This run uses the IHP SG13G2 PDK with a modified .lib file. The gates' delay, capacitance and power values were changed, so the results differ from those of the original IHP SG13G2. The other PDK files (.lef, .gds, wire RC) are unchanged.

File: src/rtl/exec_unit.sv
// Execute-side responder for the control unit: holds AC/E, runs register- and
// memory-reference ops, and answers each accepted op with a one-cycle o_ex_done.
module exec_unit #(
  parameter int RD_LAT = 1
) (
  input  logic        clk,
  input  logic        reset_n,
  input  logic        i_execute,
  input  logic [11:0] i_op,
  input  logic [11:0] i_addr,
  input  logic [7:0]  i_imm,
  output logic [11:0] o_mem_addr,
  output logic        o_mem_ce,
  output logic        o_mem_we,
  output logic [15:0] o_mem_wdata,
  input  logic [15:0] i_mem_rdata,
  output logic [15:0] o_ac,
  output logic        o_e,
  output logic        o_ex_done,
  output logic        o_pc_load,
  output logic [11:0] o_pc_target,
  output logic        o_skip,
  output logic        o_err,
  output logic [2:0]  o_dbg_state
);

  typedef enum logic [2:0] {
    IDLE    = 3'd0,
    EXEC    = 3'd1,
    RD_REQ  = 3'd2,
    RD_WAIT = 3'd3,
    WR      = 3'd4,
    DONE    = 3'd5
  } state_t;

  // Register-reference ops are kept as i_op[11:5]; indices below are into that field.
  localparam int R_CLA = 0;
  localparam int R_CLE = 1;
  localparam int R_CMA = 2;
  localparam int R_LDI = 3;
  localparam int R_CIR = 4;
  localparam int R_CIL = 5;
  localparam int R_INC = 6;
  localparam int CW    = (RD_LAT > 1) ? $clog2(RD_LAT) : 1;

  state_t         state_q;
  logic           exec_q;
  logic           armed_q;
  logic [6:0]     rop_q;
  logic           add_q;
  logic           lda_q;
  logic           isz_q;
  logic [11:0]    addr_q;
  logic [7:0]     imm_q;
  logic [15:0]    ac_q;
  logic           e_q;
  logic [CW-1:0]  wait_q;
  logic           mem_ce_q;
  logic           mem_we_q;
  logic [15:0]    mem_wdata_q;
  logic           done_q;
  logic           pc_load_q;
  logic           skip_q;
  logic           err_q;

  logic           start;
  logic           op_onehot;
  logic           op_mem_rd;
  logic [15:0]    rdata_inc;

  // Handshake: i_execute is a level request; one op is accepted per rising edge
  // seen while IDLE, and exactly one o_ex_done pulse answers it. A level already
  // high when reset is released is not an edge: armed_q waits for it to drop.
  assign start     = (state_q == IDLE) && i_execute && !exec_q && armed_q;
  assign op_onehot = (i_op != 12'd0) && ((i_op & (i_op - 12'd1)) == 12'd0);
  assign op_mem_rd = i_op[0] | i_op[1] | i_op[4];
  assign rdata_inc = i_mem_rdata + 16'd1;

  always_ff @(posedge clk or negedge reset_n) begin
    if (!reset_n) begin
      state_q     <= IDLE;
      exec_q      <= 1'b0;
      armed_q     <= 1'b0;
      rop_q       <= '0;
      add_q       <= 1'b0;
      lda_q       <= 1'b0;
      isz_q       <= 1'b0;
      addr_q      <= '0;
      imm_q       <= '0;
      ac_q        <= '0;
      e_q         <= 1'b0;
      wait_q      <= '0;
      mem_ce_q    <= 1'b0;
      mem_we_q    <= 1'b0;
      mem_wdata_q <= '0;
      done_q      <= 1'b0;
      pc_load_q   <= 1'b0;
      skip_q      <= 1'b0;
      err_q       <= 1'b0;
    end else begin
      exec_q    <= i_execute;
      armed_q   <= armed_q | ~i_execute;
      mem_ce_q  <= 1'b0;
      mem_we_q  <= 1'b0;
      done_q    <= 1'b0;
      pc_load_q <= 1'b0;
      skip_q    <= 1'b0;
      err_q     <= 1'b0;
      case (state_q)
        IDLE: begin
          if (start) begin
            rop_q  <= i_op[11:5];
            add_q  <= i_op[0];
            lda_q  <= i_op[1];
            isz_q  <= i_op[4];
            addr_q <= i_addr;
            imm_q  <= i_imm;
            if (!op_onehot) begin
              state_q <= DONE;
              done_q  <= 1'b1;
              err_q   <= 1'b1;
            end else if (i_op[3]) begin
              state_q   <= DONE;
              done_q    <= 1'b1;
              pc_load_q <= 1'b1;
            end else if (i_op[2]) begin
              state_q     <= WR;
              mem_ce_q    <= 1'b1;
              mem_we_q    <= 1'b1;
              mem_wdata_q <= ac_q;
            end else if (op_mem_rd) begin
              state_q  <= RD_REQ;
              mem_ce_q <= 1'b1;
            end else begin
              state_q <= EXEC;
            end
          end
        end
        EXEC: begin
          state_q <= DONE;
          done_q  <= 1'b1;
          if (rop_q[R_CLA]) begin
            ac_q <= '0;
          end else if (rop_q[R_CLE]) begin
            e_q <= 1'b0;
          end else if (rop_q[R_CMA]) begin
            ac_q <= ~ac_q;
          end else if (rop_q[R_LDI]) begin
            ac_q <= {8'h00, imm_q};
          end else if (rop_q[R_CIR]) begin
            ac_q <= {e_q, ac_q[15:1]};
            e_q  <= ac_q[0];
          end else if (rop_q[R_CIL]) begin
            ac_q <= {ac_q[14:0], e_q};
            e_q  <= ac_q[15];
          end else if (rop_q[R_INC]) begin
            ac_q <= ac_q + 16'd1;
          end
        end
        RD_REQ: begin
          state_q <= RD_WAIT;
          wait_q  <= CW'(RD_LAT - 1);
        end
        RD_WAIT: begin
          // Read data is valid only in the last wait cycle.
          if (wait_q == '0) begin
            if (isz_q) begin
              state_q     <= WR;
              mem_ce_q    <= 1'b1;
              mem_we_q    <= 1'b1;
              mem_wdata_q <= rdata_inc;
            end else begin
              state_q <= DONE;
              done_q  <= 1'b1;
              if (add_q) begin
                {e_q, ac_q} <= {1'b0, ac_q} + {1'b0, i_mem_rdata};
              end else if (lda_q) begin
                ac_q <= i_mem_rdata;
              end
            end
          end else begin
            wait_q <= wait_q - 1'b1;
          end
        end
        WR: begin
          state_q <= DONE;
          done_q  <= 1'b1;
          skip_q  <= isz_q && (mem_wdata_q == 16'd0);
        end
        DONE: begin
          state_q <= IDLE;
        end
        default: begin
          state_q <= IDLE;
        end
      endcase
    end
  end

  assign o_mem_addr  = addr_q;
  assign o_mem_ce    = mem_ce_q;
  assign o_mem_we    = mem_we_q;
  assign o_mem_wdata = mem_wdata_q;
  assign o_ac        = ac_q;
  assign o_e         = e_q;
  assign o_ex_done   = done_q;
  assign o_pc_load   = pc_load_q;
  assign o_pc_target = addr_q;
  assign o_skip      = skip_q;
  assign o_err       = err_q;
  assign o_dbg_state = state_q;

endmodule

File: config.mk
export PLATFORM = ihp-sg13g2
export DESIGN_NAME = exec_unit
export DESIGN_NICKNAME = d
export VERILOG_FILES = /design/src/rtl/exec_unit.sv
export SDC_FILE = /design/constraint.sdc
export NUM_CORES = 1
export LEC_CHECK = 0
export BUFFER_PORTS_ARGS = -buffer_cell sg13g2_buf_2
export CORE_MARGIN = 18
export CORE_UTILIZATION = 50
export CTS_CLUSTER_DIAMETER = 150
export DETAILED_ROUTE_END_ITERATION = 6
export LIB_FILES = /design/modified/sg13g2_stdcell_typ_1p20V_25C.lib
export PLACE_DENSITY = 0.7
export SLEW_MARGIN = 0
export SYNTH_ARGS = -nofsm -noshare
export SYNTH_HDL_FRONTEND = slang
export SYNTH_SLANG_ARGS = --single-unit
File: constraint.sdc
create_clock -name clk -period 2.5 [get_ports clk]
set_input_delay 0.375 -clock clk [delete_from_list [all_inputs] [get_ports clk]]
set_output_delay 0.375 -clock clk [all_outputs]
set_load 0.02 [all_outputs]
File: ihp-sg13g2_excerpts/config.mk
# Some lines of ihp-sg13g2/config.mk
# A value set with ?= is a default, which the design's own settings replace.
export DONT_USE_CELLS += \
sg13g2_lgcp_1 \
sg13g2_sighold \
sg13g2_slgcp_1 \
sg13g2_dfrbp_2
export IO_PLACER_V ?= Metal2
export IO_PLACER_H ?= Metal3
export MIN_ROUTING_LAYER    ?= Metal2
export MAX_ROUTING_LAYER    ?= Metal5
File: ihp-sg13g2_excerpts/tech.lef
# Some lines of ihp-sg13g2/lef/sg13g2_tech.lef
LAYER Metal1
  TYPE ROUTING ;
  DIRECTION HORIZONTAL ;
  PITCH 0.42 ;
  WIDTH 0.16 ;
END Metal1
LAYER Metal2
  TYPE ROUTING ;
  DIRECTION VERTICAL ;
  PITCH 0.48 ;
  WIDTH 0.20 ;
END Metal2
LAYER Metal3
  TYPE ROUTING ;
  DIRECTION HORIZONTAL ;
  PITCH 0.42 ;
  WIDTH 0.20 ;
END Metal3
LAYER Metal4
  TYPE ROUTING ;
  DIRECTION VERTICAL ;
  PITCH 0.48 ;
  WIDTH 0.20 ;
END Metal4
LAYER Metal5
  TYPE ROUTING ;
  DIRECTION HORIZONTAL ;
  PITCH 0.42 ;
  WIDTH 0.20 ;
END Metal5
# Some lines of ihp-sg13g2/lef/sg13g2_stdcell.lef
SITE CoreSite
  CLASS CORE ;
  SIZE 0.48 BY 3.78 ;
END CoreSite
File: ihp-sg13g2_excerpts/setRC.tcl
# Some lines of ihp-sg13g2/setRC.tcl
# Resistance in kohm and capacitance in pF, per um of wire. Final timing uses extracted values instead.
set_layer_rc -layer Metal2 -resistance 2.53519E-03 -capacitance 1.69121E-04
set_layer_rc -layer Metal3 -resistance 1.54329E-03 -capacitance 1.82832E-04
set_layer_rc -layer Metal4 -resistance 6.31424E-04 -capacitance 1.66454E-04
set_layer_rc -layer Metal5 -resistance 6.84051E-04 -capacitance 8.57431E-05
set_wire_rc -signal -resistance 2.07259E-03 -capacitance 1.73072E-04
set_wire_rc -clock -resistance 2.48603E-03 -capacitance 1.44812E-04
File: ihp-sg13g2_excerpts/modified/cells.lib
/* Modified .lib (not the original IHP SG13G2 values) */
/* Excerpt of the modified library that the flow read. It holds, for a selection of cell families,
   the type with the most instances after synthesis of run 1. Some cells of the worst setup path
   after layout of run 1 are included. Some of that path's arcs have their delay table, with only
   the index points near the path's slews and loads. Where several tables fit an arc's edges, the
   slowest sets its delay; tables that set no delay on this path are left out. The other tables are
   samples, cut to their first index points. Everything else is left out. */
/* /design/modified/sg13g2_stdcell_typ_1p20V_25C.lib (modified) */
library (sg13g2_stdcell_typ_1p20V_25C) {
  delay_model : table_lookup;
  capacitive_load_unit (1,pf);
  leakage_power_unit : "1pW";
  time_unit : "1ns";
  voltage_unit : "1V";
  nom_voltage : 1.2;
  power_lut_template (POWER_7x7ds1) {
    variable_1 : input_transition_time;
    variable_2 : total_output_net_capacitance;
  }
  lu_table_template (TIMING_DELAY_7x7ds1) {
    variable_1 : input_net_transition;
    variable_2 : total_output_net_capacitance;
  }
  power_lut_template (passive_POWER_7x1ds1) {
    variable_1 : input_transition_time;
  }
  cell (sg13g2_a21oi_1) {
    area : 9.072;
    cell_leakage_power : 144.241;
    pin (Y) {
      direction : "output";
      function : "!((A1*A2)+B1)";
      max_capacitance : 0.3;
    }
    pin (A1) {
      direction : "input";
      capacitance : 0.00322489;
    }
    pin (A2) {
      direction : "input";
      capacitance : 0.00326295;
    }
    pin (B1) {
      direction : "input";
      capacitance : 0.00307977;
    }
  }
  cell (sg13g2_a21oi_2) {
    area : 14.5152;
    pin (Y) {
      direction : "output";
      function : "!((A1*A2)+B1)";
      max_capacitance : 0.6;
      timing () {
        related_pin : "A2";
        timing_sense : negative_unate;
        timing_type : combinational;
        cell_rise (TIMING_DELAY_7x7ds1) {
          index_1 ("0.174, 0.3294");
          index_2 ("0.001, 0.0468");
          values ( \
            "0.0983165, 0.256559", \
            "0.119645, 0.307694" \
          );
        }
      }
    }
    pin (A1) {
      direction : "input";
      capacitance : 0.00621995;
    }
    pin (A2) {
      direction : "input";
      capacitance : 0.0065059;
    }
    pin (B1) {
      direction : "input";
      capacitance : 0.00603492;
    }
  }
  cell (sg13g2_and2_1) {
    area : 9.072;
    cell_leakage_power : 169.26;
    pin (X) {
      direction : "output";
      function : "(A*B)";
      max_capacitance : 0.3;
      timing () {
        related_pin : "B";
        timing_sense : positive_unate;
        timing_type : combinational;
        cell_fall (TIMING_DELAY_7x7ds1) {
          index_1 ("0.0966, 0.174");
          index_2 ("0.001, 0.0234");
          values ( \
            "0.0866557, 0.137965", \
            "0.107567, 0.160076" \
          );
        }
      }
    }
    pin (A) {
      direction : "input";
      capacitance : 0.0032799;
    }
    pin (B) {
      direction : "input";
      capacitance : 0.00327159;
    }
  }
  cell (sg13g2_buf_1) {
    area : 7.2576;
    cell_leakage_power : 231.666;
    pin (X) {
      direction : "output";
      function : "A";
      max_capacitance : 0.3;
      timing () {
        related_pin : "A";
        timing_sense : positive_unate;
        timing_type : combinational;
        cell_rise (TIMING_DELAY_7x7ds1) {
          index_1 ("0.0186, 0.0966, 0.174");
          index_2 ("0.001, 0.0234");
          values ( \
            "0.0387667, 0.0899457", \
            "0.06472, 0.116398", \
            "0.0809546, 0.133208" \
          );
        }
      }
    }
    pin (A) {
      direction : "input";
      capacitance : 0.00321401;
    }
  }
  cell (sg13g2_dfrbpq_1) {
    area : 48.9888;
    cell_leakage_power : 816.826;
    pin (Q) {
      direction : "output";
      function : "IQ";
      max_capacitance : 0.3;
      timing () {
        related_pin : "CLK";
        timing_sense : non_unate;
        timing_type : rising_edge;
        cell_fall (TIMING_DELAY_7x7ds1) {
          index_1 ("0.0186, 0.0966");
          index_2 ("0.0234, 0.039, 0.0648");
          values ( \
            "0.179841, 0.209609, 0.258739", \
            "0.212294, 0.242179, 0.291283" \
          );
        }
      }
    }
    pin (CLK) {
      direction : "input";
      capacitance : 0.00290816;
      internal_power () {
        rise_power (passive_POWER_7x1ds1) {
          index_1 ("0.0186, 0.0966");
          values ( \
            "0.0119305, 0.0115133" \
          );
        }
      }
    }
    pin (D) {
      direction : "input";
      capacitance : 0.0014906;
    }
    pin (RESET_B) {
      direction : "input";
      capacitance : 0.00534099;
    }
    ff (IQ,IQN) {
      clear : "RESET_B'";
      clocked_on : "CLK";
      next_state : "D";
    }
  }
  cell (sg13g2_inv_1) {
    area : 5.4432;
    cell_leakage_power : 123.486;
    pin (Y) {
      direction : "output";
      function : "!(A)";
      max_capacitance : 0.3;
      timing () {
        related_pin : "A";
        timing_sense : negative_unate;
        timing_type : combinational;
        cell_rise (TIMING_DELAY_7x7ds1) {
          index_1 ("0.0186, 0.0966, 0.174");
          index_2 ("0.001, 0.0234");
          values ( \
            "0.0273511, 0.112913", \
            "0.0529784, 0.169414", \
            "0.0657809, 0.21417" \
          );
        }
      }
    }
    pin (A) {
      direction : "input";
      capacitance : 0.00381371;
    }
  }
  cell (sg13g2_mux2_1) {
    area : 18.144;
    cell_leakage_power : 559.19;
    pin (X) {
      direction : "output";
      function : "(!S*A0)+(S*A1)";
      max_capacitance : 0.3;
      internal_power () {
        related_pin : "S";
        rise_power (POWER_7x7ds1) {
          index_1 ("0.0186, 0.0966, 0.174");
          index_2 ("0.001, 0.0234, 0.039");
          values ( \
            "0.00989368, 0.0103085, 0.0103385", \
            "0.00979412, 0.0101879, 0.0102516", \
            "0.00976011, 0.0100768, 0.0101439" \
          );
        }
      }
    }
    pin (A0) {
      direction : "input";
      capacitance : 0.0040596;
    }
    pin (A1) {
      direction : "input";
      capacitance : 0.00421153;
    }
    pin (S) {
      direction : "input";
      capacitance : 0.00737345;
    }
  }
  cell (sg13g2_mux2_2) {
    area : 19.9584;
    pin (X) {
      direction : "output";
      function : "(!S*A0)+(S*A1)";
      max_capacitance : 0.6;
      timing () {
        related_pin : "S";
        timing_sense : negative_unate;
        timing_type : combinational;
        when : "(A0 * !A1)";
        cell_fall (TIMING_DELAY_7x7ds1) {
          index_1 ("0.0186, 0.0966");
          index_2 ("0.001, 0.0468");
          values ( \
            "0.183954, 0.274337", \
            "0.222315, 0.312987" \
          );
        }
      }
    }
    pin (A0) {
      direction : "input";
      capacitance : 0.00404724;
    }
    pin (A1) {
      direction : "input";
      capacitance : 0.00419789;
    }
    pin (S) {
      direction : "input";
      capacitance : 0.00736158;
    }
  }
  cell (sg13g2_nand2_1) {
    area : 7.2576;
    cell_leakage_power : 208.801;
    pin (Y) {
      direction : "output";
      function : "!(A*B)";
      max_capacitance : 0.3;
    }
    pin (A) {
      direction : "input";
      capacitance : 0.00360741;
    }
    pin (B) {
      direction : "input";
      capacitance : 0.00372265;
    }
  }
  cell (sg13g2_nand3b_1) {
    area : 12.7008;
    pin (Y) {
      direction : "output";
      function : "!(!A_N*B*C)";
      max_capacitance : 0.3;
      timing () {
        related_pin : "B";
        timing_sense : negative_unate;
        timing_type : combinational;
        cell_fall (TIMING_DELAY_7x7ds1) {
          index_1 ("0.0186, 0.0966, 0.174, 0.3294");
          index_2 ("0.001, 0.0234");
          values ( \
            "0.0489214, 0.167405", \
            "0.0704943, 0.196567", \
            "0.0852738, 0.223625", \
            "0.10552, 0.270326" \
          );
        }
      }
    }
    pin (A_N) {
      direction : "input";
      capacitance : 0.0027782;
    }
    pin (B) {
      direction : "input";
      capacitance : 0.00371636;
    }
    pin (C) {
      direction : "input";
      capacitance : 0.0037373;
    }
  }
  cell (sg13g2_nor2_1) {
    area : 7.2576;
    cell_leakage_power : 114.434;
    pin (Y) {
      direction : "output";
      function : "!(A+B)";
      max_capacitance : 0.3;
      timing () {
        related_pin : "A";
        timing_sense : negative_unate;
        timing_type : combinational;
        cell_rise (TIMING_DELAY_7x7ds1) {
          index_1 ("0.0186, 0.0966");
          index_2 ("0.001, 0.0234, 0.039");
          values ( \
            "0.0339778, 0.140063, 0.212784", \
            "0.0531446, 0.165272, 0.238238" \
          );
        }
      }
    }
    pin (A) {
      direction : "input";
      capacitance : 0.00377044;
    }
    pin (B) {
      direction : "input";
      capacitance : 0.00361963;
    }
  }
  cell (sg13g2_o21ai_1) {
    area : 9.072;
    cell_leakage_power : 178.562;
    pin (Y) {
      direction : "output";
      function : "!((A1+A2)*B1)";
      max_capacitance : 0.3;
      timing () {
        related_pin : "A1";
        timing_sense : negative_unate;
        timing_type : combinational;
        cell_rise (TIMING_DELAY_7x7ds1) {
          index_1 ("0.0186, 0.0966");
          index_2 ("0.001, 0.0234, 0.039");
          values ( \
            "0.0942465, 0.315314, 0.466687", \
            "0.134441, 0.361005, 0.512778" \
          );
        }
      }
      internal_power () {
        related_pin : "B1";
        rise_power (POWER_7x7ds1) {
          index_1 ("0.0186, 0.0966, 0.174");
          index_2 ("0.001, 0.0234");
          values ( \
            "0.0014327, 0.00186716", \
            "0.00130295, 0.00166749", \
            "0.00142839, 0.00154511" \
          );
        }
      }
    }
    pin (A1) {
      direction : "input";
      capacitance : 0.0034727;
    }
    pin (A2) {
      direction : "input";
      capacitance : 0.00344082;
    }
    pin (B1) {
      direction : "input";
      capacitance : 0.00330592;
    }
  }
  cell (sg13g2_or2_1) {
    area : 9.072;
    cell_leakage_power : 272.301;
    pin (X) {
      direction : "output";
      function : "(A+B)";
      max_capacitance : 0.3;
      timing () {
        related_pin : "A";
        timing_sense : positive_unate;
        timing_type : combinational;
        cell_rise (TIMING_DELAY_7x7ds1) {
          index_1 ("0.0186, 0.0966, 0.174");
          index_2 ("0.001, 0.0234");
          values ( \
            "0.0434024, 0.0942026", \
            "0.0720184, 0.123222", \
            "0.0904727, 0.142345" \
          );
        }
      }
    }
    pin (A) {
      direction : "input";
      capacitance : 0.00286375;
    }
    pin (B) {
      direction : "input";
      capacitance : 0.00266466;
    }
  }
  cell (sg13g2_xnor2_1) {
    area : 14.5152;
    cell_leakage_power : 529.766;
    pin (Y) {
      direction : "output";
      function : "!(A^B)";
      max_capacitance : 0.3;
      timing () {
        related_pin : "A";
        timing_sense : non_unate;
        timing_type : combinational;
        cell_rise (TIMING_DELAY_7x7ds1) {
          index_1 ("0.0186, 0.0966, 0.174");
          index_2 ("0.001, 0.0234");
          values ( \
            "0.0679951, 0.233019", \
            "0.102422, 0.273229", \
            "0.123809, 0.307959" \
          );
        }
      }
    }
    pin (A) {
      direction : "input";
      capacitance : 0.00725211;
    }
    pin (B) {
      direction : "input";
      capacitance : 0.00656392;
    }
  }
}
(results with the modified .lib)
# Cells and area after synthesis of run 1, for the excerpt's cell types
# synth_cell_usage
cell	count	total_area_um2
o21ai_1	83	753.0
dfrbpq_1	74	3625.2
nand2_1	66	479.0
buf_1	58	420.9
nor2_1	57	413.7
mux2_1	55	997.9
a21oi_1	51	462.7
xnor2_1	27	391.9
inv_1	27	147.0
or2_1	16	145.2
and2_1	11	99.8
nand3b_1	3	38.1
a21oi_2	2	29.0
mux2_2	1	20.0
types not in the excerpt (19)	179	2106.0
total	710	10129.2

# Cell delays on the worst setup path of the routed design of run 1
# Extracted parasitics: loads include the wires, and delays are computed at the effective capacitance, not at the whole load.
# layout_launch
path_kind	register to register
launch_clock_arrival_ns	0.2562
# layout_path_arcs
cell	pins	edge_in_out	input_wire_delay_ns	input_transition_ns	output_load_pF	cell_delay_ns
dfrbpq_1	CLK->Q	rise->fall	0.0000	0.0224	0.0352	0.2036
and2_1	B->X	fall->fall	0.0005	0.0972	0.0043	0.0945
a221oi_1	C1->Y	fall->rise	0.0000	0.0234	0.0191	0.2052
nand4_1	A->Y	rise->fall	0.0003	0.3054	0.0221	0.2954
a221oi_1	B2->Y	fall->rise	0.0004	0.2675	0.0127	0.3027
o21ai_1	A1->Y	rise->fall	0.0002	0.2440	0.0166	0.2661
a21oi_2	A2->Y	fall->rise	0.0002	0.1936	0.0100	0.1330
mux2_2	S->X	rise->fall	0.0001	0.0849	0.0095	0.2334
o21ai_1	A1->Y	fall->rise	0.0001	0.0520	0.0064	0.1649
nand3b_1	B->Y	rise->fall	0.0001	0.1404	0.0041	0.0974
# layout_capture
t_arrival_ns	2.2542
required_time_ns	2.6609
path_slack_ns	0.4067

(results with the modified .lib)
==> results of run 1 <==
-- kinds of logic after synthesis --
logic type,after synthesis,share of synthesized area [%]
AOI/OAI and AO/OA,180,17.8
xor gates and xnor gates,36,5.16
buffers and inverters,98,7.97
DFF,74,35.8
muxes,56,10.0
and+or+nand+nor,266,23.2
-- worst paths after layout --
kind                            from       endpoint  cells after the start
min reg2reg                  armed_q        armed_q                      1
min in group asynchronous    reset_n  o_mem_addr[7]                      1
min                        i_execute         exec_q                      1
max                          o_ac[7]       o_ac[15]                      9
max reg2reg                  o_ac[7]       o_ac[15]                      9
max in group asynchronous    reset_n        o_ac[0]                      4
-- layout make-up --
| class | instances | area share (%) |
|---|---|---|
| Multi-Input combinational cell | 538 | 48.0 |
| Sequential cell | 74 | 30.6 |
| Clock buffer | 23 | 6.69 |
| Inverter | 27 | 1.24 |
| Timing Repair Buffer | 191 | 13.5 |
-- worst register-to-register path, delay by kind of cell, from the launching register on --
family          cells  stage delay [ns]
compound gates      5             1.07
flops               1             0.20
mux                 1             0.23
simple gates        3             0.50
-- layout by cell type, fill, tap and decap left out --
| master | instances |
|---|---|
| sg13g2_dfrbpq_1 | 74 |
| sg13g2_a21oi_2 | 2 |
| sg13g2_nor4_1 | 10 |
| sg13g2_nor2_1 | 57 |
| sg13g2_nor2b_1 | 11 |
| sg13g2_nor3_1 | 20 |
| sg13g2_inv_1 | 27 |
| sg13g2_xnor2_1 | 27 |
| sg13g2_and4_1 | 10 |
| sg13g2_mux2_2 | 1 |
| sg13g2_buf_16 | 16 |
| sg13g2_buf_2 | 116 |
| sg13g2_and2_1 | 11 |
| sg13g2_or3_1 | 4 |
| sg13g2_and3_1 | 3 |
| sg13g2_or4_1 | 5 |
| sg13g2_nand3b_1 | 3 |
| sg13g2_a22oi_1 | 15 |
| sg13g2_buf_1 | 81 |
| sg13g2_nand3_1 | 20 |
| sg13g2_a221oi_1 | 17 |
| sg13g2_a21oi_1 | 51 |
| sg13g2_o21ai_1 | 83 |
| sg13g2_a21o_1 | 12 |
| sg13g2_xor2_1 | 9 |
| sg13g2_nand4_1 | 12 |
| sg13g2_or2_2 | 1 |
| sg13g2_or2_1 | 16 |
| sg13g2_mux2_1 | 55 |
| sg13g2_nand2_1 | 66 |
| sg13g2_buf_8 | 1 |
| sg13g2_nand2b_1 | 17 |
-- through the flow --
stage / power (uW) / setup slack [ns] / hold WS [ns] / instance area (sq um)
4_1_cts: 7820 / 0.477 / 0.180 / 11900
3_5_place_dp: 5910 / 0.207 / 0.244 / 11100
3_3_place_gp: 5840 / 0.261 / 0.238 / 11100
6_report: 7820 / 0.407 / 0.192 / 11900
2_1_floorplan: 4940 / 0.487 / 0.228 / 10100
5_1_grt: 8180 / 0.320 / 0.164 / 11900
-- metal layers --
metal	track usage, %	vias up
Metal4	1.07	2
Metal5	0	-
Metal1	-	2819
Metal2	26.5	2724
Metal3	16.3	295
-- flip-flops by register name (all words and copies together) (netlist names), 3 cells and up --
signal       cells
o_mem_addr      12
o_mem_wdata     16
o_ac            16
rop_q            7
imm_q            8
o_dbg_state      3
-- where the power goes --
| part | switching, uW | internal (uW) |
|---|---|---|
| Combinational | 1840 | 1320 |
| Clock | 504 | 1370 |
| Sequential | 331 | 2460 |
| Total | 2670 | 5150 |
==> impl_results.html, run 1 <==
<table>
<tr><th>Metric</th><th>Value</th></tr>
<tr><th colspan="2">Outcome</th></tr>
<tr><td>Status</td><td>finished, violations left</td></tr>
<tr><td>Failing checks</td><td>fanout limit</td></tr>
<tr><th colspan="2">Timing</th></tr>
<tr><td>Setup violation total in the final timing report</td><td>0</td></tr>
<tr><td>Worst slew pin tran</td><td>0.386 ns</td></tr>
<tr><td>Pins over their fanout limit</td><td>1</td></tr>
<tr><td>RSZ-0062 raised after global routing</td><td>false</td></tr>
<tr><td>Final worst-path cycle share</td><td>about 84%</td></tr>
<tr><td>Max Clock Skew</td><td>approximately 0.017 ns</td></tr>
<tr><td>Final Hold Vio Count</td><td>0</td></tr>
<tr><td>Final min period</td><td>2.09 ns</td></tr>
<tr><td>Worst max-slew margin expressed relative to the limit</td><td>84.6%</td></tr>
<tr><td>Number of slew-limit violations in the final report</td><td>0</td></tr>
<tr><td>Achievable Freq</td><td>about 480 MHz</td></tr>
<tr><td>Post-Route Setup TNS</td><td>0 ns</td></tr>
<tr><th colspan="2">Synthesis</th></tr>
<tr><td>Post-Syn Area per Cell</td><td>about 14 sq um</td></tr>
<tr><td>Number of synthesized register bits</td><td>74</td></tr>
<tr><td>Cell variety after synth</td><td>33</td></tr>
<tr><td>Top cells by instance count after synthesis</td><td>83 x sg13g2_o21ai_1, 74 x sg13g2_dfrbpq_1, 66 x sg13g2_nand2_1</td></tr>
<tr><td>Synthesis warning total</td><td>1</td></tr>
<tr><td>Number of instances in the synthesized netlist</td><td>between 700 and 800</td></tr>
<tr><td>Post-synth top area cell</td><td>sg13g2_dfrbpq_1</td></tr>
<tr><td>Post-Syn Area</td><td>around 0.010 sq mm</td></tr>
<tr><td>Share of Yosys cell area claimed by the top area cell type</td><td>a little over a third</td></tr>
<tr><td>Sequential fraction of the synthesis area</td><td>a little over a third</td></tr>
<tr><td>Syn nets</td><td>between 700 and 800</td></tr>
<tr><td>Top FF cell, synth</td><td>sg13g2_dfrbpq_1</td></tr>
<tr><td>Most common cell in the netlist</td><td>sg13g2_o21ai_1</td></tr>
<tr><td>Most area-consuming cells after synthesis</td><td>sg13g2_dfrbpq_1 36%, sg13g2_mux2_1 9.9%, sg13g2_o21ai_1 7.4%, sg13g2_nand2_1 4.7%, sg13g2_a21oi_1 4.6%</td></tr>
<tr><th colspan="2">Global route</th></tr>
<tr><td>GRT overflow</td><td>0</td></tr>
<tr><td>Antenna violations before repair</td><td>0</td></tr>
<tr><td>Vias in the first global route</td><td>roughly 5.7k</td></tr>
<tr><td>Wire length of the first global-routing pass</td><td>~39000 um</td></tr>
<tr><td>Pin count of the biggest net entering global routing</td><td>17</td></tr>
<tr><td>Aggregate global-route resource usage</td><td>a little over a tenth</td></tr>
<tr><th colspan="2">Clock network</th></tr>
<tr><td>Count of hold buffers inserted by post-cts repair</td><td>0</td></tr>
<tr><td>H-tree level count</td><td>4</td></tr>
<tr><td>Latest clock arrival within the worst-skew pair</td><td>about 0.27 ns</td></tr>
<tr><td>Total setup buffers inserted after CTS</td><td>0</td></tr>
<tr><td>Gates resized, CTS repair</td><td>0</td></tr>
<tr><td>Clk pin slew, worst setup/hold paths</td><td>approximately 0.02 ns</td></tr>
<tr><td>Clock tree root buffer cell</td><td>sg13g2_buf_8</td></tr>
<tr><td># clock sinks</td><td>between 70 and 80</td></tr>
<tr><td>Cts bufs inserted</td><td>17</td></tr>
<tr><td>CTS Buffer Depth</td><td>2</td></tr>
<tr><td>Clock tree from TritonCTS</td><td>built</td></tr>
<tr><th colspan="2">Placement</th></tr>
<tr><td>Detail Placement HPWL</td><td>around 20000 um</td></tr>
<tr><td>Inst Count DP</td><td>830</td></tr>
<tr><td>I/O Buffers</td><td>~120</td></tr>
<tr><td>Placer's final routability congestion estimate</td><td>between 0.5 and 0.6</td></tr>
<tr><th colspan="2">Worst setup path</th></tr>
<tr><td>Maximum fanout along the worst path</td><td>6</td></tr>
<tr><td>R2R Setup Slk</td><td>0.41 ns</td></tr>
<tr><td>Cell at the slowest stage of the critical path</td><td>sg13g2_nand4_1</td></tr>
<tr><td>Worst Setup End Kind</td><td>flop</td></tr>
<tr><td>Largest delay contributor family on the critical path</td><td>compound AO/OA/AOI/OAI gates</td></tr>
<tr><td>Endpoint required time on the critical path</td><td>2.66 ns</td></tr>
<tr><td>Crit path kind</td><td>flop to flop</td></tr>
<tr><td>Cells traversed along the worst timing path</td><td>and2_1 &gt; a221oi_1 &gt; nand4_1 &gt; a221oi_1 &gt; o21ai_1 &gt; a21oi_2 &gt; mux2_2 &gt; o21ai_1 &gt; nand3b_1</td></tr>
<tr><td>Arrival time of the worst setup path</td><td>around 2.3 ns</td></tr>
<tr><td>Worst setup SP type</td><td>flop</td></tr>
<tr><td>Critical Path Max Stage Delay</td><td>around 0.30 ns</td></tr>
<tr><td>Combined buffer and inverter count along the critical path</td><td>0</td></tr>
<tr><th colspan="2">Floorplanning</th></tr>
<tr><td>Top Ports</td><td>117</td></tr>
<tr><td>Die span in y</td><td>~180 um</td></tr>
<tr><td>Initial cell density of the core</td><td>51.0%</td></tr>
<tr><td>Core Rows</td><td>37</td></tr>
<tr><td>Tap cell instance count</td><td>0</td></tr>
<tr><td>Placeable core region</td><td>0.0199 sq mm</td></tr>
<tr><td>Area of the die</td><td>between 0.03 and 0.04 sq mm</td></tr>
<tr><td>Width of the chip</td><td>between 150 and 200 um</td></tr>
<tr><th colspan="2">Finish</th></tr>
<tr><td>Final antenna diode count</td><td>0</td></tr>
<tr><td>Synth-to-layout area growth</td><td>17.1%</td></tr>
<tr><td>Layout Cells excl Fill</td><td>between 800 and 900</td></tr>
<tr><td>Storage cell area</td><td>about 0.0036 sq mm</td></tr>
<tr><td>Area taken by multi-input logic gates</td><td>0.00570 sq mm</td></tr>
<tr><td>Post-route core utilization</td><td>about 60%</td></tr>
<tr><td>Fraction of layout cells with a size suffix above 1</td><td>~16%</td></tr>
<tr><td>Final #Nets</td><td>900</td></tr>
<tr><td>Count of filler cells inserted in the layout</td><td>~1.1k</td></tr>
<tr><th colspan="2">Route</th></tr>
<tr><td>Overall via count from detail_route</td><td>between 5k and 6k</td></tr>
<tr><td>Total length of routed Metal3 wires</td><td>10900 um</td></tr>
<tr><td>Post-DRT Antenna Nets</td><td>0</td></tr>
<tr><td>Number of DRC violations after detailed-routing iteration 0</td><td>between 300 and 400</td></tr>
<tr><td>Detailed-routing wirelength on Metal2</td><td>between 10000 and 15000 um</td></tr>
<tr><td>Detailed-router iteration count before antenna repair</td><td>5</td></tr>
<tr><td>Wire length reported by the detailed router</td><td>about 25000 um</td></tr>
<tr><td>Drc violations</td><td>0</td></tr>
<tr><td>Top Metal Used</td><td>Metal5</td></tr>
<tr><td>Metal4 wire length</td><td>1950 um</td></tr>
<tr><td>Number of vias per cell after detailed routing</td><td>~7</td></tr>
<tr><td>Final routed wire length divided by cell count</td><td>between 20 and 30 um</td></tr>
<tr><th colspan="2">Worst hold path</th></tr>
<tr><td>Class of the tightest hold or removal check</td><td>input pin to flop</td></tr>
<tr><th colspan="2">Flow run</th></tr>
<tr><td>Max-cap violations</td><td>0</td></tr>
<tr><th colspan="2">Pwr</th></tr>
<tr><td>Leakage dissipation</td><td>roughly 0.90 uW</td></tr>
<tr><td>Worst VDD drop</td><td>approximately 13 mV</td></tr>
<tr><td>Power density over cell area</td><td>~660 mW/mm^2</td></tr>
</table>
No activity file was read; power rests on OpenSTA's default activity.
==> inputs of run 2 (changes only) <==
--- a/config.mk
+++ b/config.mk
@@ -11,7 +11,7 @@
 export CTS_CLUSTER_DIAMETER = 150
 export DETAILED_ROUTE_END_ITERATION = 6
 export LIB_FILES = /design/modified/sg13g2_stdcell_typ_1p20V_25C.lib
-export PLACE_DENSITY = 0.7
+export PLACE_DENSITY = 0.73
 export SLEW_MARGIN = 0
 export SYNTH_ARGS = -nofsm -noshare
 export SYNTH_HDL_FRONTEND = slang
==> constraint.sdc (replaced) <==
create_clock -name clk -period 1.71 [get_ports clk]
set_input_delay 0.2565 -clock clk [delete_from_list [all_inputs] [get_ports clk]]
set_output_delay 0.2565 -clock clk [all_outputs]
set_load 0.02 [all_outputs]
(results with the modified .lib)
==> run 2 against run 1 <==
Compared with the run above: the flow finishes with violations (fanout limit, setup timing); cell count grew 9.1%; routed wire length decreased by 3.5%; fmax up 17%; critical path depth increased by 1; register-to-register slack lost 0.49 ns; final area rose by 6.5%; highest routed layer is now Metal4.
==> impl_results.html, run 2 (synthesized netlist as in run 1, its figures left out) <==
<table>
<tr><th>Metric</th><th>Value</th></tr>
<tr><th colspan="2">Worst setup path</th></tr>
<tr><td>Arrival time of the worst setup path</td><td>1.97 ns (-0.28 ns)</td></tr>
<tr><td>Maximum fanout along the worst path</td><td>3 (-3)</td></tr>
<tr><td>First element of the critical path</td><td>o_ac[7]</td></tr>
<tr><td>Worst setup SP type</td><td>flop</td></tr>
<tr><td>Worst Setup End Kind</td><td>flop</td></tr>
<tr><td>FF-to-FF Start</td><td>o_ac[7]</td></tr>
<tr><td>Endpoint required time on the critical path</td><td>1.88 ns (-0.78 ns)</td></tr>
<tr><td>Register-to-Register Path Depth</td><td>10 (+1)</td></tr>
<tr><td>Crit path kind</td><td>flop to flop</td></tr>
<tr><th colspan="2">Placement</th></tr>
<tr><td>Detail Placement HPWL</td><td>19300 um (-3.5%)</td></tr>
<tr><td>Placer's final routability congestion estimate</td><td>0.544 (+2.3%)</td></tr>
<tr><td>I/O Buffers</td><td>116 (unchanged)</td></tr>
<tr><th colspan="2">Clock network</th></tr>
<tr><td>H-tree level count</td><td>4 (unchanged)</td></tr>
<tr><td>CTS Buffer Depth</td><td>2 (unchanged)</td></tr>
<tr><td># clock sinks</td><td>74 (unchanged)</td></tr>
<tr><td>Cts bufs inserted</td><td>17 (unchanged)</td></tr>
<tr><td>Latest clock arrival within the worst-skew pair</td><td>0.28 ns (about the same)</td></tr>
<tr><td>Clock tree from TritonCTS</td><td>built</td></tr>
<tr><td>Clk pin slew, worst setup/hold paths</td><td>0.02 ns (about the same)</td></tr>
<tr><td>Clock tree root buffer cell</td><td>sg13g2_buf_8</td></tr>
<tr><th colspan="2">Route</th></tr>
<tr><td>Final routed wire length divided by cell count</td><td>26.2 um (-12%)</td></tr>
<tr><td>Number of DRC violations after detailed-routing iteration 0</td><td>384 (+3.8%)</td></tr>
<tr><td>Number of vias per cell after detailed routing</td><td>6.33 (-7.6%)</td></tr>
<tr><td>Wire length reported by the detailed router</td><td>24400 um (-3.5%)</td></tr>
<tr><td>Post-DRT Antenna Nets</td><td>0 (unchanged)</td></tr>
<tr><td>Drc violations</td><td>0 (unchanged)</td></tr>
<tr><td>Detailed-router iteration count before antenna repair</td><td>5 (unchanged)</td></tr>
<tr><td>Overall via count from detail_route</td><td>5890 (+0.86%)</td></tr>
<tr><th colspan="2">Finish</th></tr>
<tr><td>Commonest cells after routing, fill and taps aside</td><td>140 x sg13g2_buf_1, 126 x sg13g2_buf_2, 83 x sg13g2_o21ai_1</td></tr>
<tr><td>Final #Nets</td><td>978 (+8.7%)</td></tr>
<tr><td>Post-route core utilization</td><td>63.6% (+3.9 points)</td></tr>
<tr><td>Most frequent standard cell in the layout excluding fill and tap cells</td><td>sg13g2_buf_1</td></tr>
<tr><td>Synth-to-layout area growth</td><td>24.7%</td></tr>
<tr><td>Final antenna diode count</td><td>0 (unchanged)</td></tr>
<tr><td>Fraction of layout cells with a size suffix above 1</td><td>18.5% (+2.4 points)</td></tr>
<tr><td>Count of filler cells inserted in the layout</td><td>1026 (-7.4%)</td></tr>
<tr><th colspan="2">Timing</th></tr>
<tr><td>Pins over their fanout limit</td><td>1 (unchanged)</td></tr>
<tr><td>Setup ws final</td><td>-0.0849 ns (-0.492 ns)</td></tr>
<tr><td>Worst max-slew margin expressed relative to the limit</td><td>83.7% (-0.87 points)</td></tr>
<tr><td>Final Hold Vio Count</td><td>0 (unchanged)</td></tr>
<tr><td>Worst hold slack</td><td>0.0800 ns (-0.112 ns)</td></tr>
<tr><td>Number of slew-limit violations in the final report</td><td>0 (unchanged)</td></tr>
<tr><td>Final min period</td><td>1.79 ns (-0.298 ns)</td></tr>
<tr><td>Setup violation total in the final timing report</td><td>6 (+6)</td></tr>
<tr><td>Achievable Freq</td><td>557 MHz (+17%)</td></tr>
<tr><td>Worst slew pin tran</td><td>0.408 ns (+0.0217 ns)</td></tr>
<tr><td>Max Clock Skew</td><td>0.0298 ns (+0.0129 ns)</td></tr>
<tr><td>RSZ-0062 raised after global routing</td><td>true</td></tr>
<tr><td>Final worst-path cycle share</td><td>105% (+21 points)</td></tr>
<tr><th colspan="2">Pwr</th></tr>
<tr><td>Power density over cell area</td><td>933 mW/mm^2 (+42%)</td></tr>
<tr><td>Leakage dissipation</td><td>0.870 uW (-3.5%)</td></tr>
<tr><td>Worst VDD drop</td><td>14.2 mV (+6.2%)</td></tr>
<tr><th colspan="2">Floorplanning</th></tr>
<tr><td>Core Rows</td><td>37 (unchanged)</td></tr>
<tr><td>Width of the chip</td><td>178 um (unchanged)</td></tr>
<tr><td>Tap cell instance count</td><td>0 (unchanged)</td></tr>
<tr><td>Die span in y</td><td>178 um (unchanged)</td></tr>
<tr><td>Area of the die</td><td>0.0318 sq mm (unchanged)</td></tr>
<tr><td>Top Ports</td><td>117 (unchanged)</td></tr>
<tr><td>Placeable core region</td><td>0.0199 sq mm (unchanged)</td></tr>
<tr><td>Initial cell density of the core</td><td>51.0% (unchanged)</td></tr>
<tr><th colspan="2">Global route</th></tr>
<tr><td>Vias in the first global route</td><td>5862 (+2.8%)</td></tr>
<tr><td>Aggregate global-route resource usage</td><td>10.3% (-0.33 points)</td></tr>
<tr><td>Antenna violations before repair</td><td>0 (unchanged)</td></tr>
<tr><td>Wire length of the first global-routing pass</td><td>37800 um (-2.4%)</td></tr>
<tr><td>Pin count of the biggest net entering global routing</td><td>17 (unchanged)</td></tr>
<tr><td>GRT overflow</td><td>0 (unchanged)</td></tr>
<tr><th colspan="2">Outcome</th></tr>
<tr><td>Status</td><td>finished, violations left</td></tr>
<tr><td>Failing checks</td><td>fanout limit, setup timing</td></tr>
<tr><th colspan="2">Flow run</th></tr>
<tr><td>Max-cap violations</td><td>0 (unchanged)</td></tr>
<tr><th colspan="2">Worst hold path</th></tr>
<tr><td>Depth of the worst hold-timing path</td><td>1 (unchanged)</td></tr>
<tr><td>Class of the tightest hold or removal check</td><td>input pin to flop</td></tr>
<tr><td>Hold Crit Start</td><td>i_execute</td></tr>
</table>
-- run 2: cell types whose count changed in the layout (fill, tap and decap cells not counted), moves of 4 or more --
cell,before,now
sg13g2_buf_1,81,140
sg13g2_buf_2,116,126
sg13g2_buf_8,1,7
sg13g2_dfrbpq_1,74,70
sg13g2_dfrbpq_2,0,4
-- run 2: timing repair --
action	4_1_cts	5_1_grt
pin swaps	9	38
setup buffers	6	14
gates cloned	0	0
resized for setup	2	20
hold buffers	0	0
setup endpoints to repair	3	12
-- run 2: metrics by stage --
step / TNS (ns) / instances / setup slack (ns) / cell area, sq um / total power [uW]
2_1_floorplan: -0.118 / 710 / -0.103 / 10200 / 7220
3_3_place_gp: -0.277 / 890 / -0.136 / 11600 / 8650
3_5_place_dp: -1.01 / 890 / -0.193 / 11600 / 8790
4_1_cts: -0.00757 / 919 / -0.00757 / 12400 / 11600
5_1_grt: -1.24 / 931 / -0.206 / 12600 / 12400
6_report: -0.220 / 931 / -0.0849 / 12600 / 11800
-- run 2: report_power, final --
group	internal [uW]	switching, uW
combinational	2260	2720
sequential	3600	494
clock	2000	701
total	7870	3910
-- run 2: path summary, 6_finish.rpt --
path,to,slack (ns)
worst min-delay path,exec_q,0.08
worst min register to register,armed_q,0.25
min in group asynchronous,o_mem_addr[1],0.29
worst max-delay path,o_ac[14],-0.08
worst max register to register,o_ac[14],-0.08
max in group asynchronous,imm_q[6],1.04
-- run 2: final cells by class --
| class | instances | area, sq um | share of cell area, % |
|---|---|---|---|
| Multi-Input combinational cell | 538 | 5750 | 45.6 |
| Sequential cell | 74 | 3630 | 28.8 |
| Timing Repair Buffer | 269 | 2300 | 18.2 |
| Clock buffer | 23 | 793 | 6.28 |
| Inverter | 27 | 149 | 1.18 |
-- run 2: critical path: stages, from the launching register on --
cell and delay [ns]:
sg13g2_dfrbpq_1 0.17, sg13g2_or2_1 0.06, sg13g2_o21ai_1 0.13, sg13g2_a221oi_1 0.27
sg13g2_a21oi_2 0.12, sg13g2_o21ai_1 0.26, sg13g2_buf_1 0.10, sg13g2_nand4_1 0.15
sg13g2_xor2_1 0.20, sg13g2_or4_1 0.16, sg13g2_nand4_1 0.04
-- run 2: routing by layer --
| metal | vias to the layer above | track usage [%] | wire (um) |
|---|---|---|---|
| Metal1 | 2978 | - | - |
| Metal2 | 2696 | 25.2 | 11900 |
| Metal3 | 216 | 16.7 | 11200 |
| Metal4 | 0 | 0.299 | 1210 |
| Metal5 | - | 0 | 0 |
==> inputs of run 3 (changes only) <==
--- a/config.mk
+++ b/config.mk
@@ -11,7 +11,7 @@
 export CTS_CLUSTER_DIAMETER = 150
 export DETAILED_ROUTE_END_ITERATION = 6
 export LIB_FILES = /design/modified/sg13g2_stdcell_typ_1p20V_25C.lib
-export PLACE_DENSITY = 0.73
+export PLACE_DENSITY_LB_ADDON = 0.25
 export SLEW_MARGIN = 0
 export SYNTH_ARGS = -nofsm -noshare
 export SYNTH_HDL_FRONTEND = slang
(results with the modified .lib)
==> run 3 against run 2 <==
Compared with the run above: the run still ends with fanout limit, setup timing unresolved; sequential share of layout area increased by 0.16 points; setup slack improved by 0.071 ns; count of clock-buffer cells in the layout stayed put.
==> impl_results.html, run 3 (synthesized netlist as in run 1, its figures left out) <==
<table>
<tr><th>Metric</th><th>Value</th></tr>
<tr><th colspan="2">Timing</th></tr>
<tr><td>Max Clock Skew</td><td>0.0136 ns (-0.0162 ns)</td></tr>
<tr><td>Pins over their fanout limit</td><td>1 (unchanged)</td></tr>
<tr><td>Worst max-slew margin expressed relative to the limit</td><td>89.4% (+5.6 points)</td></tr>
<tr><td>Setup ws final</td><td>-0.0136 ns (+0.0713 ns)</td></tr>
<tr><td>Final worst-path cycle share</td><td>101% (-4.2 points)</td></tr>
<tr><td>Final Hold Vio Count</td><td>0 (unchanged)</td></tr>
<tr><td>Setup violation total in the final timing report</td><td>3 (-3)</td></tr>
<tr><td>Worst hold slack</td><td>0.0758 ns (-0.00419 ns)</td></tr>
<tr><td>Number of slew-limit violations in the final report</td><td>0 (unchanged)</td></tr>
<tr><td>Final min period</td><td>1.72 ns (-0.0713 ns)</td></tr>
<tr><td>Worst slew pin tran</td><td>0.267 ns (-0.141 ns)</td></tr>
<tr><td>RSZ-0062 raised after global routing</td><td>true</td></tr>
<tr><td>Achievable Freq</td><td>580 MHz (+4.1%)</td></tr>
<tr><th colspan="2">Worst setup path</th></tr>
<tr><td>Endpoint required time on the critical path</td><td>1.87 ns (about the same)</td></tr>
<tr><td>Worst Setup End Kind</td><td>flop</td></tr>
<tr><td>Crit path kind</td><td>flop to flop</td></tr>
<tr><td>Worst setup SP type</td><td>flop</td></tr>
<tr><td>Maximum fanout along the worst path</td><td>4 (+1)</td></tr>
<tr><td>Arrival time of the worst setup path</td><td>1.89 ns (-0.08 ns)</td></tr>
<tr><th colspan="2">Pwr</th></tr>
<tr><td>Overall power after layout</td><td>11700 uW (-1.0%)</td></tr>
<tr><td>Power density over cell area</td><td>928 mW/mm^2 (-0.53%)</td></tr>
<tr><td>Net Sw Frac</td><td>33.2% (about the same)</td></tr>
<tr><td>Cell-internal power</td><td>7790 uW (-0.99%)</td></tr>
<tr><td>Flop pwr share</td><td>35.0% (+0.2 points)</td></tr>
<tr><td>Clock Power Share</td><td>23.3% (+0.3 points)</td></tr>
<tr><td>Combinational cell fraction of total power</td><td>41.7% (-0.6 points)</td></tr>
<tr><td>Power spent charging and discharging nets</td><td>3870 uW (-1.1%)</td></tr>
<tr><td>Worst VDD drop</td><td>19.6 mV (+38%)</td></tr>
<tr><td>Leakage dissipation</td><td>0.874 uW (+0.43%)</td></tr>
<tr><th colspan="2">Finish</th></tr>
<tr><td>Final antenna diode count</td><td>0 (unchanged)</td></tr>
<tr><td>Commonest cells after routing, fill and taps aside</td><td>140 x sg13g2_buf_1, 132 x sg13g2_buf_2, 83 x sg13g2_o21ai_1</td></tr>
<tr><td>Synth-to-layout area growth</td><td>24.0%</td></tr>
<tr><td>Most frequent standard cell in the layout excluding fill and tap cells</td><td>sg13g2_buf_1</td></tr>
<tr><td>Post-route core utilization</td><td>63.2% (-0.32 points)</td></tr>
<tr><td>Final #Nets</td><td>979 (+0.10%)</td></tr>
<tr><td>Design Area, Final</td><td>0.0126 sq mm (-0.50%)</td></tr>
<tr><td>Layout Cells excl Fill</td><td>932 (+0.11%)</td></tr>
<tr><td>Fraction of layout cells with a size suffix above 1</td><td>18.0% (-0.45 points)</td></tr>
<tr><th colspan="2">Route</th></tr>
<tr><td>Post-DRT Antenna Nets</td><td>0 (unchanged)</td></tr>
<tr><td>Drc violations</td><td>0 (unchanged)</td></tr>
<tr><td>Wire length reported by the detailed router</td><td>24300 um (-0.49%)</td></tr>
<tr><td>Number of vias per cell after detailed routing</td><td>6.32 (-0.11%)</td></tr>
<tr><td>Overall via count from detail_route</td><td>5890 (unchanged)</td></tr>
<tr><td>Number of DRC violations after detailed-routing iteration 0</td><td>302 (-21%)</td></tr>
<tr><td>Final routed wire length divided by cell count</td><td>26.0 um (-0.59%)</td></tr>
<tr><td>Detailed-router iteration count before antenna repair</td><td>4 (-1)</td></tr>
<tr><th colspan="2">Global route</th></tr>
<tr><td>Wire length of the first global-routing pass</td><td>37500 um (-0.90%)</td></tr>
<tr><td>Vias in the first global route</td><td>5684 (-3.0%)</td></tr>
<tr><td>GRT overflow</td><td>0 (unchanged)</td></tr>
<tr><td>Pin count of the biggest net entering global routing</td><td>17 (unchanged)</td></tr>
<tr><td>Aggregate global-route resource usage</td><td>10.3% (-0.034 points)</td></tr>
<tr><td>Antenna violations before repair</td><td>0 (unchanged)</td></tr>
<tr><th colspan="2">Placement</th></tr>
<tr><td>Detail Placement HPWL</td><td>19400 um (+0.53%)</td></tr>
<tr><td>I/O Buffers</td><td>116 (unchanged)</td></tr>
<tr><td>Inst Count DP</td><td>893 (+0.34%)</td></tr>
<tr><td>Cell Area, Placed</td><td>0.0116 sq mm (unchanged)</td></tr>
<tr><td>Placer's final routability congestion estimate</td><td>0.545 (+0.33%)</td></tr>
<tr><th colspan="2">Floorplanning</th></tr>
<tr><td>Area of the die</td><td>0.0318 sq mm (unchanged)</td></tr>
<tr><td>Die span in y</td><td>178 um (unchanged)</td></tr>
<tr><td>Initial cell density of the core</td><td>51.0% (unchanged)</td></tr>
<tr><td>Width of the chip</td><td>178 um (unchanged)</td></tr>
<tr><td>Core Rows</td><td>37 (unchanged)</td></tr>
<tr><td>Placeable core region</td><td>0.0199 sq mm (unchanged)</td></tr>
<tr><td>Tap cell instance count</td><td>0 (unchanged)</td></tr>
<tr><td>Top Ports</td><td>117 (unchanged)</td></tr>
<tr><th colspan="2">Clock network</th></tr>
<tr><td>CTS Buffer Depth</td><td>2 (unchanged)</td></tr>
<tr><td>Latest clock arrival within the worst-skew pair</td><td>0.27 ns (about the same)</td></tr>
<tr><td>Cts bufs inserted</td><td>17 (unchanged)</td></tr>
<tr><td>H-tree level count</td><td>4 (unchanged)</td></tr>
<tr><td>Clk pin slew, worst setup/hold paths</td><td>0.02 ns (about the same)</td></tr>
<tr><td>Clock tree from TritonCTS</td><td>built</td></tr>
<tr><td># clock sinks</td><td>74 (unchanged)</td></tr>
<tr><td>Clock tree root buffer cell</td><td>sg13g2_buf_8</td></tr>
<tr><th colspan="2">Outcome</th></tr>
<tr><td>Failing checks</td><td>fanout limit, setup timing</td></tr>
<tr><td>Status</td><td>finished, violations left</td></tr>
<tr><th colspan="2">Worst hold path</th></tr>
<tr><td>Class of the tightest hold or removal check</td><td>input pin to flop</td></tr>
<tr><th colspan="2">Flow run</th></tr>
<tr><td>Max-cap violations</td><td>0 (unchanged)</td></tr>
</table>
[run 3: repair_timing]
item / in CTS / in global routing
resized for setup: 0 / 16
hold buffers: 0 / 0
gates cloned: 0 / 0
setup buffers: 2 / 14
endpoints found under the setup margin: 2 / 11
hold endpoints to repair: 0 / 0
pin swaps: 2 / 22
[run 3: final timing paths]
| kind | start | to | depth (start not counted) | slack, ns |
|---|---|---|---|---|
| max in group asynchronous | reset_n | o_mem_wdata[5] | 4 | 1.06 |
| min reg2reg | armed_q | armed_q | 1 | 0.24 |
| min | i_execute | exec_q | 1 | 0.08 |
| max | o_ac[6] | o_ac[15] | 11 | -0.01 |
| max reg2reg | o_ac[6] | o_ac[15] | 11 | -0.01 |
| min in group asynchronous | reset_n | o_mem_addr[2] | 1 | 0.20 |
[run 3: cell type report]
type                    count  area, sq um
clock buffers              23          793
fillers                  1038         7310
inverters                  27          147
multi-input cells         538         5730
flip-flops and latches     74         3630
repair buffers            270         2260
[run 3: worst max-delay path, cell delays in order, from the launching register on]
cell	delay, ns
sg13g2_dfrbpq_2	0.17
sg13g2_a221oi_1	0.21
sg13g2_buf_1	0.10
sg13g2_a22oi_1	0.10
sg13g2_a221oi_1	0.19
sg13g2_buf_2	0.11
sg13g2_o21ai_1	0.10
sg13g2_buf_2	0.09
sg13g2_a21oi_2	0.07
sg13g2_mux2_2	0.22
sg13g2_o21ai_1	0.16
sg13g2_nand3b_1	0.09
[run 3: power by group through the flow]
stage | Sequential (uW) | Combinational (uW) | Clock [uW]
floorplan | 4200 | 3020 | 0
global placement | 4070 | 4550 | 0
detailed placement | 4100 | 4660 | 0
CTS | 4080 | 4700 | 2760
global route | 4170 | 5260 | 2850
finish | 4080 | 4860 | 2720
[run 3: per-stage QoR]
step	TNS (ns)	worst slack, ns
global route	-0.266	-0.139
detailed placement	-1.22	-0.226
finish	-0.0247	-0.0136
floorplan	-0.118	-0.103
CTS	-0.00757	-0.00757
global placement	-0.403	-0.138
[run 3: metal layers]
layer / track usage [%] / wire, um
Metal3: 16.4 / 11000
Metal5: 0 / 37
Metal4: 0.0996 / 1380
Metal2: 25.6 / 11800
